## config.mk

```make
export PLATFORM = asap7
export DESIGN_NAME = pc_fetch_unit_flat
export DESIGN_NICKNAME = d
export VERILOG_FILES = /design/src/rtl/mips_fetch_pkg.sv /design/src/rtl/pc_fetch_unit_if.sv /design/src/rtl/pc_fetch_unit_pc_next_calc.sv /design/src/rtl/pc_fetch_unit.sv /design/src/flat_wrapper.sv
export SDC_FILE = /design/constraint.sdc
export NUM_CORES = 1
export LEC_CHECK = 0
export BUFFER_PORTS_ARGS = -buffer_cell BUFx3_ASAP7_75t_R
export CAP_MARGIN = 20
export CORE_MARGIN = 1
export CORE_UTILIZATION = 57
export CORNER = BC
export DETAILED_ROUTE_END_ITERATION = 6
export GPL_ROUTABILITY_DRIVEN = 0
export PLACE_DENSITY_LB_ADDON = 0.25
export SKIP_LAST_GASP = 1
export SYNTH_ARGS = -nofsm -noshare
export SYNTH_HDL_FRONTEND = slang
export SYNTH_HIERARCHICAL = 1
export SYNTH_MINIMUM_KEEP_SIZE = 0
export SYNTH_SLANG_ARGS = --single-unit
```

## constraint.sdc

```tcl
# times in ps, capacitances in fF
create_clock -name clk -period 601 [get_ports clk]
set_input_delay 180.3 -clock clk [delete_from_list [all_inputs] [get_ports clk]]
set_output_delay 180.3 -clock clk [all_outputs]
set_load 0.5 [all_outputs]
```

## src/rtl/mips_fetch_pkg.sv

```systemverilog
// Shared types and constants for the MIPS-style fetch front end.
package mips_fetch_pkg;

  localparam int PC_WIDTH_DEF    = 32;
  localparam int FETCH_LAT_DEF   = 2;
  localparam int JUMP_REGION_MSB = 28;

  typedef enum logic [1:0] {
    IDLE,
    ISSUE,
    WAIT,
    VALID
  } fetch_state_t;

endpackage

```

## src/rtl/pc_fetch_unit_if.sv

```systemverilog
// Fetch-unit <-> instruction memory / decode bundle.
// Optional ADDR_RANGE_CHECK_EN adds the addr_fault flag.
interface pc_fetch_unit_if #(
  parameter int PC_WIDTH = 32,
  parameter int AW       = 3
);
  logic                start;
  logic [AW-1:0]       read_address;
  logic [PC_WIDTH-1:0] pc;
  logic [PC_WIDTH-1:0] pc_plus4;
  logic                fetch_valid;
  logic                fetch_ready;
  logic                stall;
  logic                branch_taken;
  logic [15:0]         branch_offset;
  logic                jump;
  logic [25:0]         jump_target;
`ifdef ADDR_RANGE_CHECK_EN
  logic                addr_fault;
`endif

  modport master (
    input  start, fetch_ready, stall, branch_taken, branch_offset, jump, jump_target,
    output read_address, pc, pc_plus4, fetch_valid
`ifdef ADDR_RANGE_CHECK_EN
    , output addr_fault
`endif
  );

  modport slave (
    output start, fetch_ready, stall, branch_taken, branch_offset, jump, jump_target,
    input  read_address, pc, pc_plus4, fetch_valid
`ifdef ADDR_RANGE_CHECK_EN
    , input addr_fault
`endif
  );

endinterface

```

## src/rtl/pc_fetch_unit_pc_next_calc.sv

```systemverilog
// Next-PC selection: jump beats branch, branch beats sequential.
module pc_next_calc
  import mips_fetch_pkg::*;
#(
  parameter int PC_WIDTH = PC_WIDTH_DEF
) (
  input  logic [PC_WIDTH-1:0] pc_plus4,
  input  logic                jump,
  input  logic [25:0]         jump_target,
  input  logic                branch_taken,
  input  logic [15:0]         branch_offset,
  output logic [PC_WIDTH-1:0] next_pc
);

  logic [PC_WIDTH-1:0] branch_disp;

  assign branch_disp = {{(PC_WIDTH-18){branch_offset[15]}}, branch_offset, 2'b00};

  always_comb begin
    next_pc = pc_plus4;
    if (jump)
      next_pc = {pc_plus4[PC_WIDTH-1:JUMP_REGION_MSB], jump_target, 2'b00};
    else if (branch_taken)
      next_pc = pc_plus4 + branch_disp;
  end

endmodule

```

## src/rtl/pc_fetch_unit.sv

```systemverilog
// PC register and fetch sequencer in front of a fixed-latency instruction memory.
// Define ADDR_RANGE_CHECK_EN to flag and freeze on out-of-range PCs via addr_fault.
module pc_fetch_unit
  import mips_fetch_pkg::*;
#(
  parameter int                     PC_WIDTH   = PC_WIDTH_DEF,
  parameter int                     IMEM_WORDS = 2,
  parameter int                     FETCH_LAT  = FETCH_LAT_DEF,
  parameter logic [PC_WIDTH-1:0]    RESET_PC   = '0
) (
  input  logic            clk,
  input  logic            rst,
  pc_fetch_unit_if.master bus
);

  localparam int AW = $clog2(IMEM_WORDS*4);
  localparam int CW = (FETCH_LAT > 1) ? $clog2(FETCH_LAT) : 1;
  localparam logic [CW-1:0] CNT_LOAD = CW'(FETCH_LAT-1);

  fetch_state_t        state;
  logic [CW-1:0]       cnt;
  logic [PC_WIDTH-1:0] pc_q;
  logic [PC_WIDTH-1:0] pc_plus4;
  logic [PC_WIDTH-1:0] next_pc;
  logic [PC_WIDTH-1:0] next_aligned;
  logic                valid_q;
  logic                accept;

  assign pc_plus4     = pc_q + PC_WIDTH'(4);
  assign next_aligned = next_pc & ~PC_WIDTH'(3);
  assign accept       = valid_q & bus.fetch_ready & ~bus.stall;

  pc_next_calc #(.PC_WIDTH(PC_WIDTH)) u_next (
    .pc_plus4      (pc_plus4),
    .jump          (bus.jump),
    .jump_target   (bus.jump_target),
    .branch_taken  (bus.branch_taken),
    .branch_offset (bus.branch_offset),
    .next_pc       (next_pc)
  );

  assign bus.pc           = pc_q;
  assign bus.pc_plus4     = pc_plus4;
  assign bus.read_address = pc_q[AW-1:0];
  assign bus.fetch_valid  = valid_q;

`ifdef ADDR_RANGE_CHECK_EN
  localparam logic [PC_WIDTH:0] IMEM_BYTES = (PC_WIDTH+1)'(IMEM_WORDS*4);
  logic fault_q;
  assign bus.addr_fault = fault_q;
`endif

  // The WAIT counter is loaded with FETCH_LAT-1 so WAIT lasts exactly FETCH_LAT cycles.
  always_ff @(posedge clk) begin
    if (rst) begin
      state   <= IDLE;
      cnt     <= '0;
      pc_q    <= RESET_PC;
      valid_q <= 1'b0;
`ifdef ADDR_RANGE_CHECK_EN
      fault_q <= 1'b0;
`endif
    end else begin
      case (state)
        IDLE: begin
          if (bus.start)
            state <= ISSUE;
        end
        ISSUE: begin
`ifdef ADDR_RANGE_CHECK_EN
          if (!fault_q) begin
            cnt   <= CNT_LOAD;
            state <= WAIT;
          end
`else
          cnt   <= CNT_LOAD;
          state <= WAIT;
`endif
        end
        WAIT: begin
          if (cnt == '0) begin
            state   <= VALID;
            valid_q <= 1'b1;
          end else begin
            cnt <= cnt - CW'(1);
          end
        end
        VALID: begin
          if (accept) begin
            pc_q    <= next_aligned;
            valid_q <= 1'b0;
            state   <= ISSUE;
`ifdef ADDR_RANGE_CHECK_EN
            fault_q <= ({1'b0, next_aligned} >= IMEM_BYTES);
`endif
          end
        end
        default: state <= IDLE;
      endcase
    end
  end

endmodule
```

## src/flat_wrapper.sv

```systemverilog
// flat-port wrapper written by rule: the top's interface ports become plain ports
module pc_fetch_unit_flat import mips_fetch_pkg::*;
#(
  parameter int                     PC_WIDTH   = PC_WIDTH_DEF,
  parameter int                     IMEM_WORDS = 2,
  parameter int                     FETCH_LAT  = FETCH_LAT_DEF,
  parameter logic [PC_WIDTH-1:0]    RESET_PC   = '0
)
  (clk, rst, bus_start, bus_fetch_ready, bus_stall, bus_branch_taken, bus_branch_offset, bus_jump, bus_jump_target, bus_read_address, bus_pc, bus_pc_plus4, bus_fetch_valid);
  pc_fetch_unit_if #(.PC_WIDTH(PC_WIDTH)) bus_i ();
  input  logic clk;
  input  logic rst;
  input wire logic [$bits(bus_i.start)-1:0] bus_start;
  input wire logic [$bits(bus_i.fetch_ready)-1:0] bus_fetch_ready;
  input wire logic [$bits(bus_i.stall)-1:0] bus_stall;
  input wire logic [$bits(bus_i.branch_taken)-1:0] bus_branch_taken;
  input wire logic [$bits(bus_i.branch_offset)-1:0] bus_branch_offset;
  input wire logic [$bits(bus_i.jump)-1:0] bus_jump;
  input wire logic [$bits(bus_i.jump_target)-1:0] bus_jump_target;
  output wire logic [$bits(bus_i.read_address)-1:0] bus_read_address;
  output wire logic [$bits(bus_i.pc)-1:0] bus_pc;
  output wire logic [$bits(bus_i.pc_plus4)-1:0] bus_pc_plus4;
  output wire logic [$bits(bus_i.fetch_valid)-1:0] bus_fetch_valid;
  assign bus_i.start = bus_start;
  assign bus_i.fetch_ready = bus_fetch_ready;
  assign bus_i.stall = bus_stall;
  assign bus_i.branch_taken = bus_branch_taken;
  assign bus_i.branch_offset = bus_branch_offset;
  assign bus_i.jump = bus_jump;
  assign bus_i.jump_target = bus_jump_target;
  assign bus_read_address = bus_i.read_address;
  assign bus_pc = bus_i.pc;
  assign bus_pc_plus4 = bus_i.pc_plus4;
  assign bus_fetch_valid = bus_i.fetch_valid;
  pc_fetch_unit #(.PC_WIDTH(PC_WIDTH), .IMEM_WORDS(IMEM_WORDS), .FETCH_LAT(FETCH_LAT), .RESET_PC(RESET_PC)) u_core (.clk(clk), .rst(rst), .bus(bus_i));
endmodule
```

Yosys cells after proc, flatten, opt, wreduce, memory -nomap -nowiden
Index checks and enable logic that the tools add are counted.
{ "op_classes": {"n_addsub": 3, "multipliers": 0, "div_mod_pow": 0, "magnitude_cmp": 0, "n_eq_ne": 6, "shifts": 0, "muxes": 11, "bitwise": 3, "n_reduce_logical": 6} }
{ "ops": {"columns": ["operator", "count"], "rows": [
  ["2-to-1 mux 32 bit", 2],
  ["adder 32 x 3 -> 32 bit (second input constant)", 1],
  ["adder 32 bit", 1],
  ["one-hot mux 2 bit (4 select lines)", 1],
  ["2-to-1 mux 2 bit", 3],
  ["AND reduction 3 bit", 2],
  ["== test 2 bit (second input constant)", 2],
  ["!= test 2 bit (second input constant)", 2],
  ["one-hot mux 1 bit (2 select lines)", 2],
  ["nonzero test 2 bit", 2],
  ["2-to-1 mux 1 bit", 3],
  ["bitwise AND 1 bit", 2],
  ["== test 2 x 1 -> 1 bit (second input constant)", 1],
  ["zero test 2 bit", 1],
  ["!= test 2 x 1 -> 1 bit (second input constant)", 1],
  ["AND reduction 2 bit", 1],
  ["NOT 1 bit", 1],
  ["subtractor 1 bit (second input constant)", 1]
]} }
{ "word_totals": {"register_bits": 34, "latchBits": 0, "mem_bits_rw": 0, "romBits": 0, "in_bits": 49, "output_inout_bits": 68, "elab_cells": 33, "mem_count": 0} }

Logic depth before layout (Yosys ltp)
Gate-level depths: netlist of the first run.
{ "logic_depth": {"depth_word": 4, "mapped_depth": 16, "ltp_nobuf": 14} }

Hierarchy
Netlist of the first run, hierarchy kept.
{ "modules_own_cells": {"columns": ["module", "n_inst", "cells_each", "area_per_inst_um2", "seq_area_each_um2"], "rows": [
  ["pc_next_calc", 1, 424, 45.737, 0.000],
  ["pc_fetch_unit", 1, 228, 27.935, 9.914]
]} }

Worst setup path before layout of the first run
No wires, ideal clock.
{ "synth_timing": {"path_type": "register to register", "startpoint": "reg u_core.pc_q[2] (netlist: u_core/bus.pc[2])", "endpoint": "reg u_core.pc_q[29] (netlist: u_core/bus.pc[29])", "setup_ps": 10.1, "arrival_time_ps": 433.6, "required_time_ps": 590.9, "setup_slack_ps": 157.3, "stages_incl_launch_ff": 17, "path_buffers": 2, "period_less_slack_ps": 443.7, "cell_sequence": "DFFHQNx1 -> OR5x1 -> OR3x2 -> OR4x2 -> BUFx6f -> OR5x1 -> OA21x2 -> BUFx3 -> NOR2x1 -> AND2x2 -> AO32x1 -> AND5x1 -> AO221x1 -> XNOR2x2 -> NAND2x1 -> XNOR2x2 -> OA211x2"} }
{ "synth_via": {"elab_chain_cells": 4} }
{ "synth_lines": {"columns": ["element", "line_no", "text"], "rows": [
  ["start: declaration", "pc_fetch_unit.sv:22", "logic [PC_WIDTH-1:0] pc_q;"],
  ["start signal: assignment", "pc_fetch_unit.sv:90", "pc_q <= next_aligned;"],
  ["adder 32 x 3 -> 32 bit", "pc_fetch_unit.sv:29", "assign pc_plus4 = pc_q + PC_WIDTH'(4);"],
  ["via bus_pc_plus4[21]", "flat_wrapper.sv:22", "output wire logic [$bits(bus_i.pc_plus4)-1:0] bus_pc_plus4;"],
  ["adder 32 bit", "pc_fetch_unit_pc_next_calc.sv:24", "next_pc = pc_plus4 + branch_disp;"],
  ["2-to-1 mux 32 bit", "pc_fetch_unit_pc_next_calc.sv:23", "else if (branch_taken)"],
  ["2-to-1 mux 32 bit", "pc_fetch_unit_pc_next_calc.sv:21", "if (jump)"],
  ["via u_core.next_pc[29]", "pc_fetch_unit.sv:24", "logic [PC_WIDTH-1:0] next_pc;"]
]} }
The timed path passes the listed nets, and every way through them passes these cells.
A chain may end at the register's enable or synchronous reset.

Worst setup path after layout of the first run
{ "layout_timing": {"startpoint": "reg u_core.pc_q[2] (netlist: u_core/bus.pc[2])", "endpoint": "out bus_pc_plus4[22]"} }
{ "layout_via": {"elab_chain_cells": 1} }
{ "layout_lines": {"columns": ["element", "line_no"], "rows": [
  ["adder 32 x 3 -> 32 bit", "pc_fetch_unit.sv:29"],
  ["end: declaration", "flat_wrapper.sv:22"]
]} }
No other way between the ends.

==> flow_metrics.tcl, run 1 <==
set metrics [dict create \
    grt_max_degree 63 \
    r2r_start "u_core/bus.pc[2]" \
    cp.arrival_ps 335 \
    irDropWorstVdd_mv 1.89 \
    rsz0062_at_grt "no" \
    worstSetupEndpointType "output pin" \
    avgSynthCellArea_um2 0.113 \
    required_ps 421 \
    synth_area_um2 73.5 \
    numCtsBuffers 5 \
    critPathLaunchType "register" \
    power.leakage_nw 63.7 \
    drc 0 \
    cts_hold_buf 0 \
    p_sw_mw 0.0704 \
    grt_overflow 0 \
    post-route-period-util 0.858 \
    vias 6318 \
    numClockSinks 34 \
    swShare 0.321 \
    pwr-share-seq 0.402 \
    track_usage 0.121 \
    power_density_mw_per_mm2 2700 \
    cap_viol_max_count 0 \
    finalMaxSlewViolations 0 \
    drive_above_1_share 0.469 \
    finalHoldViolCount 0 \
    cp_slowest_cell "DFFHQNx1" \
    root_buffer "BUFx4" \
    multi_input_area_um2 55.9 \
    timing.rr.end "u_core/bus.pc[31]" \
    clk_latency_ps 43 \
    cts_tree "built" \
    die_x_um 13.4 \
    dp_hpwl_mm 1.39 \
    max_freq_mhz 1940 \
    cp_common_cell "OR5x1" \
    io_buffers 110 \
    final_nets 766 \
    worst_pin_slew_ps 252 \
    r2r_slack_ps 115 \
    path_class "reg -> out" \
    fin_crit_ps 516 \
    min_path_type "reg -> reg" \
    drtAntennaViolNets 0 \
    clk_pin_slew_ps 19 \
    cts-resized-gates 0 \
    wl_mm 1.83 \
    p_clk_frac 0.269 \
    dp_cells 791 \
    final_cells 799 \
    core_area_um2 125 \
    grt_pass1_vias 5801 \
    diodes 0 \
    syn_inst 650 \
    areaGrowthSynthToFinish_pct 10.4 \
    slew_headroom 0.213 \
    pwr-share-comb 0.329 \
    cts_setup_buffers 0 \
    skew_ps 2.42 \
    viasPerCell 7.91 \
    p_int_mw 0.149 \
    tns_ps 0 \
    grt_pass1_wl_mm 2.84 \
    critical_path.cell_chain "OR5x1 > OR3x2 > OR4x2 > OR5x1 > AOI21x1 > BUFx3" \
    n_fill_cell 729 \
    wl_per_cell_um 2.29 \
    path_depth 6 \
    status "complete, no violations" \
    pin_count 117 \
    synth_warnings 34 \
    worst-path-buf-inv 1 \
    startpoint "u_core/bus.pc[2]" \
    ff_latch_area_um2 9.91 \
    cp_max_fo 13 \
    die_area_um2 178 \
    initial_core_util 0.588 \
    critPathMaxStageDelay_ps 62 \
    cts.path.max_buffers 2 \
    drtIter0Drc 172 \
    fp.dieH_um 13.4 \
    htreeDepth 2 \
    crit_end "bus_pc_plus4[22]" \
    cp_top_family "simple AND/OR/NAND/NOR gates" \
    fp-row-count 41 \
    finalSetupViolations 0 \
    drt-pass1-iter-count 4 \
    rr_worst_depth 14 \
]
area by class of cell:
class                      count  area share
multi-input combinational    506       0.688
sequential                    34       0.122
timing repair buffer         111       0.120
tap                           82      0.0295
inverter                      52      0.0280
clock buffer                   5     0.00629
tie                            6     0.00323
clock inverter                 3     0.00305
flip-flops by register name, indices dropped and copies added, names as in the netlist:
name                    cells
u_core/bus.pc              30
u_core/state                2
u_core/bus.fetch_valid      1
u_core/cnt                  1
placed cells by master, fill, tap and decap left out, types with 14 or more instances in the layout:
cell / count
AND2x2: 46
AND3x1: 27
AND4x1: 16
AO21x1: 51
BUFx3: 111
DFFHQNx1: 34
INVx1: 52
NAND2x1: 57
NOR2x1: 17
OA211x2: 39
OA21x2: 23
OAI21x1: 16
OR2x2: 14
OR3x1: 31
OR4x1: 25
XNOR2x2: 38
XOR2x2: 28
through the flow:
| stage | setup slack, ps | total power, mW | util | area (um^2) | hold WS, ps |
|---|---|---|---|---|---|
| after detailed placement | 116 | 0.163 | 0.644 | 80.4 | 54.2 |
| after CTS | 87.8 | 0.219 | 0.650 | 81.2 | 54.7 |
| after global placement | 125 | 0.162 | 0.644 | 80.4 | 52.7 |
| after floorplan | 157 | 0.149 | - | 73.7 | 51.7 |
| after global routing | 77.7 | 0.225 | 0.650 | 81.2 | 56.6 |
| final | 85.3 | 0.219 | 0.650 | 81.2 | 54.8 |
worst min-delay path, delay by kind of cell, from the launching register on:
kind | cells | cell delay [ps]
flops | 1 | 42
fa+ha+maj | 1 | 19
simple gates | 1 | 6
how the worst min path moves through the flow:
| stage | from | slack (ps) | to | depth (start not counted) |
|---|---|---|---|---|
| 2_1_floorplan | u_core/cnt | 52 | u_core/cnt | 2 |
| 3_3_place_gp | u_core/cnt | 53 | u_core/cnt | 2 |
| 3_5_place_dp | u_core/cnt | 54 | u_core/cnt | 2 |
| 4_1_cts | u_core/cnt | 55 | u_core/cnt | 2 |
| 5_1_grt | u_core/cnt | 57 | u_core/cnt | 2 |
| 6_report | u_core/cnt | 55 | u_core/cnt | 2 |
per-layer routing:
metal	share of wire	vias up	global-route usage	routed length, um
M2	0.36	3398	0.268	660
M6	0	0	0	0
M3	0.51	452	0.262	934
M4	0.10	57	0.0320	182
M7	0	-	0	0
M1	-	2411	-	-
M5	0.026	0	0.0244	48
power groups by stage:
stage	Sequential (mW)	Clock [mW]	Combinational [mW]
floorplan	0.0912	0	0.0581
detailed placement	0.0914	0	0.0715
global placement	0.0913	0	0.0707
finish	0.0881	0.0590	0.0722
CTS	0.0881	0.0589	0.0717
global route	0.0881	0.0617	0.0749
No activity file was read; power rests on OpenSTA's default activity.
==> inputs of run 2 (changes only) <==
Settings changed: ABC_AREA from default to 1, CORE_UTILIZATION 57 to 59.
==> run 2 against run 1 <==
  * Worst setup slack gained 77 ps
  * First-iteration DRC count shrank 43%
  * Maximum frequency grew 17%
  * Die area grew 18%
  * Synthesized cell count grew 31%
  * Sequential cell count is the same
  * Highest routed layer unchanged
  * Critical path type unchanged
==> flow_metrics.tcl, run 2 <==
set metrics [dict create \
    status "complete, no violations" \
    skew_ps 2.13 \
    grt_pass1_wl_mm 3.30 \
    cts_hold_buf 0 \
    syn_inst 853 \
    drt-pass1-iter-count 4 \
    cts_setup_buffers 0 \
    finalMaxSlewViolations 0 \
    dp_hpwl_mm 1.83 \
    cts_tree "built" \
    grt_pass1_vias 6583 \
    final_cell_mix "NAND2x1, BUFx3, INVx1, AOI21x1, NOR2x1" \
    pin_count 117 \
    fin_crit_ps 439 \
    initial_core_util 0.598 \
    n_fill_cell 966 \
    slew_headroom 0.252 \
    htreeDepth 2 \
    avgSynthCellArea_um2 0.109 \
    place_ws_ps 173 \
    cp.arrival_ps 259 \
    final_nets 990 \
    min_to "u_core/bus.fetch_valid" \
    drtAntennaViolNets 0 \
    p_int_mw 0.149 \
    synth_warnings 34 \
    mostFrequentLayoutCell "NAND2x1" \
    finalHoldViolCount 0 \
    fin_ws_ps 162 \
    post-route-period-util 0.731 \
    drc 0 \
    grt_overflow 0 \
    whs_path_depth 1 \
    fp-row-count 46 \
    viasPerCell 6.98 \
    hold_start "u_core/bus.fetch_valid" \
    largest_register_ffs 30 \
    final_cells 1032 \
    total_power_mw 0.230 \
    pwr-share-seq 0.385 \
    worstSetupEndpointType "output pin" \
    numCtsBuffers 5 \
    critPathLaunchType "register" \
    clk_pin_slew_ps 16 \
    cts.path.max_buffers 2 \
    cp_max_fo 8 \
    r2r_start "u_core/bus.pc[2]" \
    wl_per_cell_um 2.06 \
    p_clk_frac 0.228 \
    synth_area_um2 92.6 \
    multi_input_area_um2 73.9 \
    ff_latch_area_um2 9.91 \
    io_buffers 110 \
    p_sw_mw 0.0809 \
    required_ps 421 \
    root_buffer "BUFx4" \
    die_area_um2 211 \
    vias 7208 \
    timing.rr.end "u_core/bus.pc[30]" \
    drtIter0Drc 98 \
    areaGrowthSynthToFinish_pct 10.7 \
    cts-resized-gates 0 \
    rr_worst_depth 16 \
    path_class "reg -> out" \
    holdWs_ps 37.8 \
    swShare 0.351 \
    clk_latency_ps 41 \
    wl_mm 2.13 \
    drive_above_1_share 0.326 \
    max_freq_mhz 2280 \
    tns_ps 0 \
    r2r_slack_ps 215 \
    core_area_um2 155 \
    rsz0062_at_grt "no" \
    pwr-share-comb 0.387 \
    diodes 0 \
    fp.dieH_um 14.5 \
    finalSetupViolations 0 \
    irDropWorstVdd_mv 1.01 \
    worst_pin_slew_ps 239 \
    numClockSinks 34 \
    dp_cells 1025 \
    die_x_um 14.5 \
    cap_viol_max_count 0 \
    min_path_type "reg -> reg" \
    track_usage 0.122 \
    power.leakage_nw 70.8 \
    power_density_mw_per_mm2 2250 \
    grt_max_degree 62 \
]
run 2: worst max-delay path by stage:
stage | from | to | cells past startpoint
CTS | u_core/bus.pc[2] | bus_pc_plus4[13] | 7
detailed placement | bus_branch_offset[15] | u_core/bus.pc[29] | 12
finish | u_core/bus.pc[2] | bus_pc_plus4[13] | 7
global route | u_core/bus.pc[2] | bus_pc_plus4[13] | 7
floorplan | bus_branch_offset[15] | u_core/bus.pc[28] | 14
global placement | bus_branch_offset[15] | u_core/bus.pc[29] | 12
run 2: metrics by stage:
stage,utilization,cell area (um^2)
4_1_cts,0.662,103
2_1_floorplan,-,92.8
3_5_place_dp,0.658,102
5_1_grt,0.662,103
3_3_place_gp,0.658,102
6_report,0.662,103
run 2: critical path, cell delays in order, from the launching register on:
cell	delay (ps)
DFFHQNx1	64
NOR2x2	25
NAND2x2	18
NOR2x2	23
AND2x4	26
AOI21x1	10
NOR2x1	23
BUFx3	21
run 2: layout make-up:
type                            instances  area share
Multi-Input combinational cell        662       0.721
Sequential cell                        34      0.0967
Timing Repair Buffer                  111      0.0947
Inverter                              120      0.0529
Tap cell                               92      0.0262
Clock buffer                            7     0.00640
Tie cell                                6     0.00256
run 2: metal layers:
metal  global-route usage  routed length, um  up-vias
M7                      0                  0        -
M6                      0                  0        0
M5                 0.0213                 47        0
M4                 0.0383                235       51
M3                  0.256               1060      392
M2                  0.274                788     3874
M1                      -                  -     2891
run 2: power groups by stage:
| stage | Combinational (mW) | Clock, mW | Sequential (mW) |
|---|---|---|---|
| floorplan | 0.0720 | 0 | 0.0915 |
| global placement | 0.0880 | 0 | 0.0917 |
| detailed placement | 0.0885 | 0 | 0.0917 |
| CTS | 0.0887 | 0.0528 | 0.0888 |
| global route | 0.0923 | 0.0554 | 0.0888 |
| finish | 0.0891 | 0.0526 | 0.0888 |
==> inputs of run 3 (changes only) <==
Settings changed: CORE_UTILIZATION 59 to 53.
Clock period 601 ps to 380 ps, I/O delays scaled along.
==> run 3 against run 2 <==
  * Critical path depth is 11 higher
  * Via count is 0.80% higher
  * Global-route usage is 0.69 points lower
  * Register-to-register slack worse by 190 ps
  * Worst setup slack worse by 140 ps
  * First-iteration DRC count is 17% higher
  * Power is 63% higher
  * Wire length is 3.8% higher
  * Clock power is 78% higher
  * Die area is 9.7% higher
  * Utilization is 5.4 points lower
  * Critical endpoint is now u_core/bus.pc[28]
  * Worst hold slack worse by 0.77 ps
==> flow_metrics.tcl, run 3 (synthesized netlist as in run 2, its figures left out) <==
set metrics [dict create \
    fp-row-count 48 \
    track_usage 0.116 \
    tns_ps 0 \
    hold_start "u_core/bus.fetch_valid" \
    initial_core_util 0.542 \
    final_cells 1047 \
    core_area_um2 171 \
    cts_setup_buffers 0 \
    skew_ps 3.35 \
    power_density_mw_per_mm2 3620 \
    drtIter0Drc 115 \
    finalSetupViolations 0 \
    fin_crit_ps 356 \
    holdWs_ps 37.0 \
    p_sw_mw 0.141 \
    areaGrowthSynthToFinish_pct 12.0 \
    worstSetupEndpointType "register" \
    finalMaxSlewViolations 0 \
    wl_per_cell_um 2.11 \
    worst_pin_slew_ps 107 \
    status "complete, no violations" \
    power.leakage_nw 72.2 \
    pwr-share-seq 0.372 \
    drt-pass1-iter-count 4 \
    fp.dieH_um 15.2 \
    diodes 0 \
    cts.path.max_buffers 2 \
    grt_overflow 0 \
    dp_hpwl_mm 1.92 \
    critPathLaunchType "register" \
    cap_viol_max_count 0 \
    startpoint "u_core/bus.pc[5]" \
    die_x_um 15.2 \
    cts_hold_buf 0 \
    wl_mm 2.21 \
    pin_count 117 \
    grt_pass1_vias 6694 \
    cts-resized-gates 0 \
    largest_register_ffs 30 \
    r2r_start "u_core/bus.pc[5]" \
    viasPerCell 6.94 \
    root_buffer "BUFx4" \
    cts_tree "built" \
    post-route-period-util 0.937 \
    vias 7266 \
    path_class "reg -> reg" \
    max_freq_mhz 2810 \
    cp_max_fo 5 \
    io_buffers 110 \
    die_area_um2 232 \
    rsz0062_at_grt "no" \
    slew_headroom 0.667 \
    n_fill_cell 1048 \
    pwr-share-comb 0.378 \
    drtAntennaViolNets 0 \
    p_int_mw 0.234 \
    clk_latency_ps 44 \
    clk_pin_slew_ps 19 \
    grt_pass1_wl_mm 3.39 \
    grt_max_degree 33 \
    finalHoldViolCount 0 \
    min_path_type "reg -> reg" \
    cp.arrival_ps 392 \
    drc 0 \
    p_clk_frac 0.249 \
    htreeDepth 2 \
    dp_cells 1039 \
    numClockSinks 34 \
    mostFrequentLayoutCell "BUFx3" \
    final_cell_mix "BUFx3, NAND2x1, INVx1, AOI21x1, NOR2x1" \
    numCtsBuffers 5 \
    drive_above_1_share 0.333 \
    required_ps 415 \
    total_power_mw 0.375 \
    irDropWorstVdd_mv 1.50 \
    swShare 0.375 \
    final_nets 1000 \
]
[run 3: cell types whose count changed in the layout (fill, tap and decap cells not counted), sizes merged]
cell,before,now
INV,120,123
BUF,118,126
[run 3: path summary, 6_finish.rpt]
| kind | to | slack (ps) | depth (start not counted) |
|---|---|---|---|
| worst max-delay path | u_core/bus.pc[28] | 24 | 18 |
| worst min-delay path | u_core/bus.fetch_valid | 37 | 1 |
| worst max register to register | u_core/bus.pc[28] | 24 | 18 |
| worst min register to register | u_core/bus.fetch_valid | 37 | 1 |
[run 3: metrics by stage]
stage	instance area [um^2]	worst slack, ps	utilization
after floorplan	92.8	25.6	-
after global placement	103	27.4	0.603
after detailed placement	103	22.7	0.603
after CTS	104	25.7	0.607
after global routing	104	9.94	0.607
final	104	23.9	0.607
[run 3: layer usage]
metal | routed length, um | global-route usage | vias to the layer above
M7 | 0 | 0 | -
M3 | 1100 | 0.244 | 399
M2 | 854 | 0.265 | 3894
M6 | 0 | 0 | 0
M5 | 48 | 0.0177 | 0
M1 | - | - | 2911
M4 | 207 | 0.0302 | 62
[run 3: final cells by class]
class                           count  area (um^2)  share of cell area
Clock buffer                        5        0.510             0.00492
Clock inverter                      3        0.248             0.00239
Inverter                          120         5.42              0.0523
Multi-Input combinational cell    662         73.9               0.712
Sequential cell                    34         9.91              0.0956
Tap cell                           96         2.80              0.0270
Tie cell                            6        0.262             0.00253
Timing Repair Buffer              121         10.7               0.103
[run 3: critical path, cell delays in order (launching register included)]
cell,delay [ps]
DFFHQNx1,58
NOR2x1,19
NAND2x1,20
NOR2x2,17
AND2x2,26
AOI21x1,11
NOR2x1,24
XNOR2x1,32
INVx4,9
NAND2x1,17
NOR2x2,16
NAND2x2,18
NOR2x2,11
OAI21x1,10
INVx2,8
OAI21x1,10
NAND2x1,8
AOI21x1,9
OA21x2,17
[run 3: power by group through the flow]
stage               clock [mW]  combinational, mW  sequential [mW]
floorplan                    0              0.114            0.145
global placement             0              0.141            0.145
detailed placement           0              0.141            0.145
CTS                     0.0935              0.141            0.140
global route            0.0974              0.147            0.140
finish                  0.0936              0.142            0.140
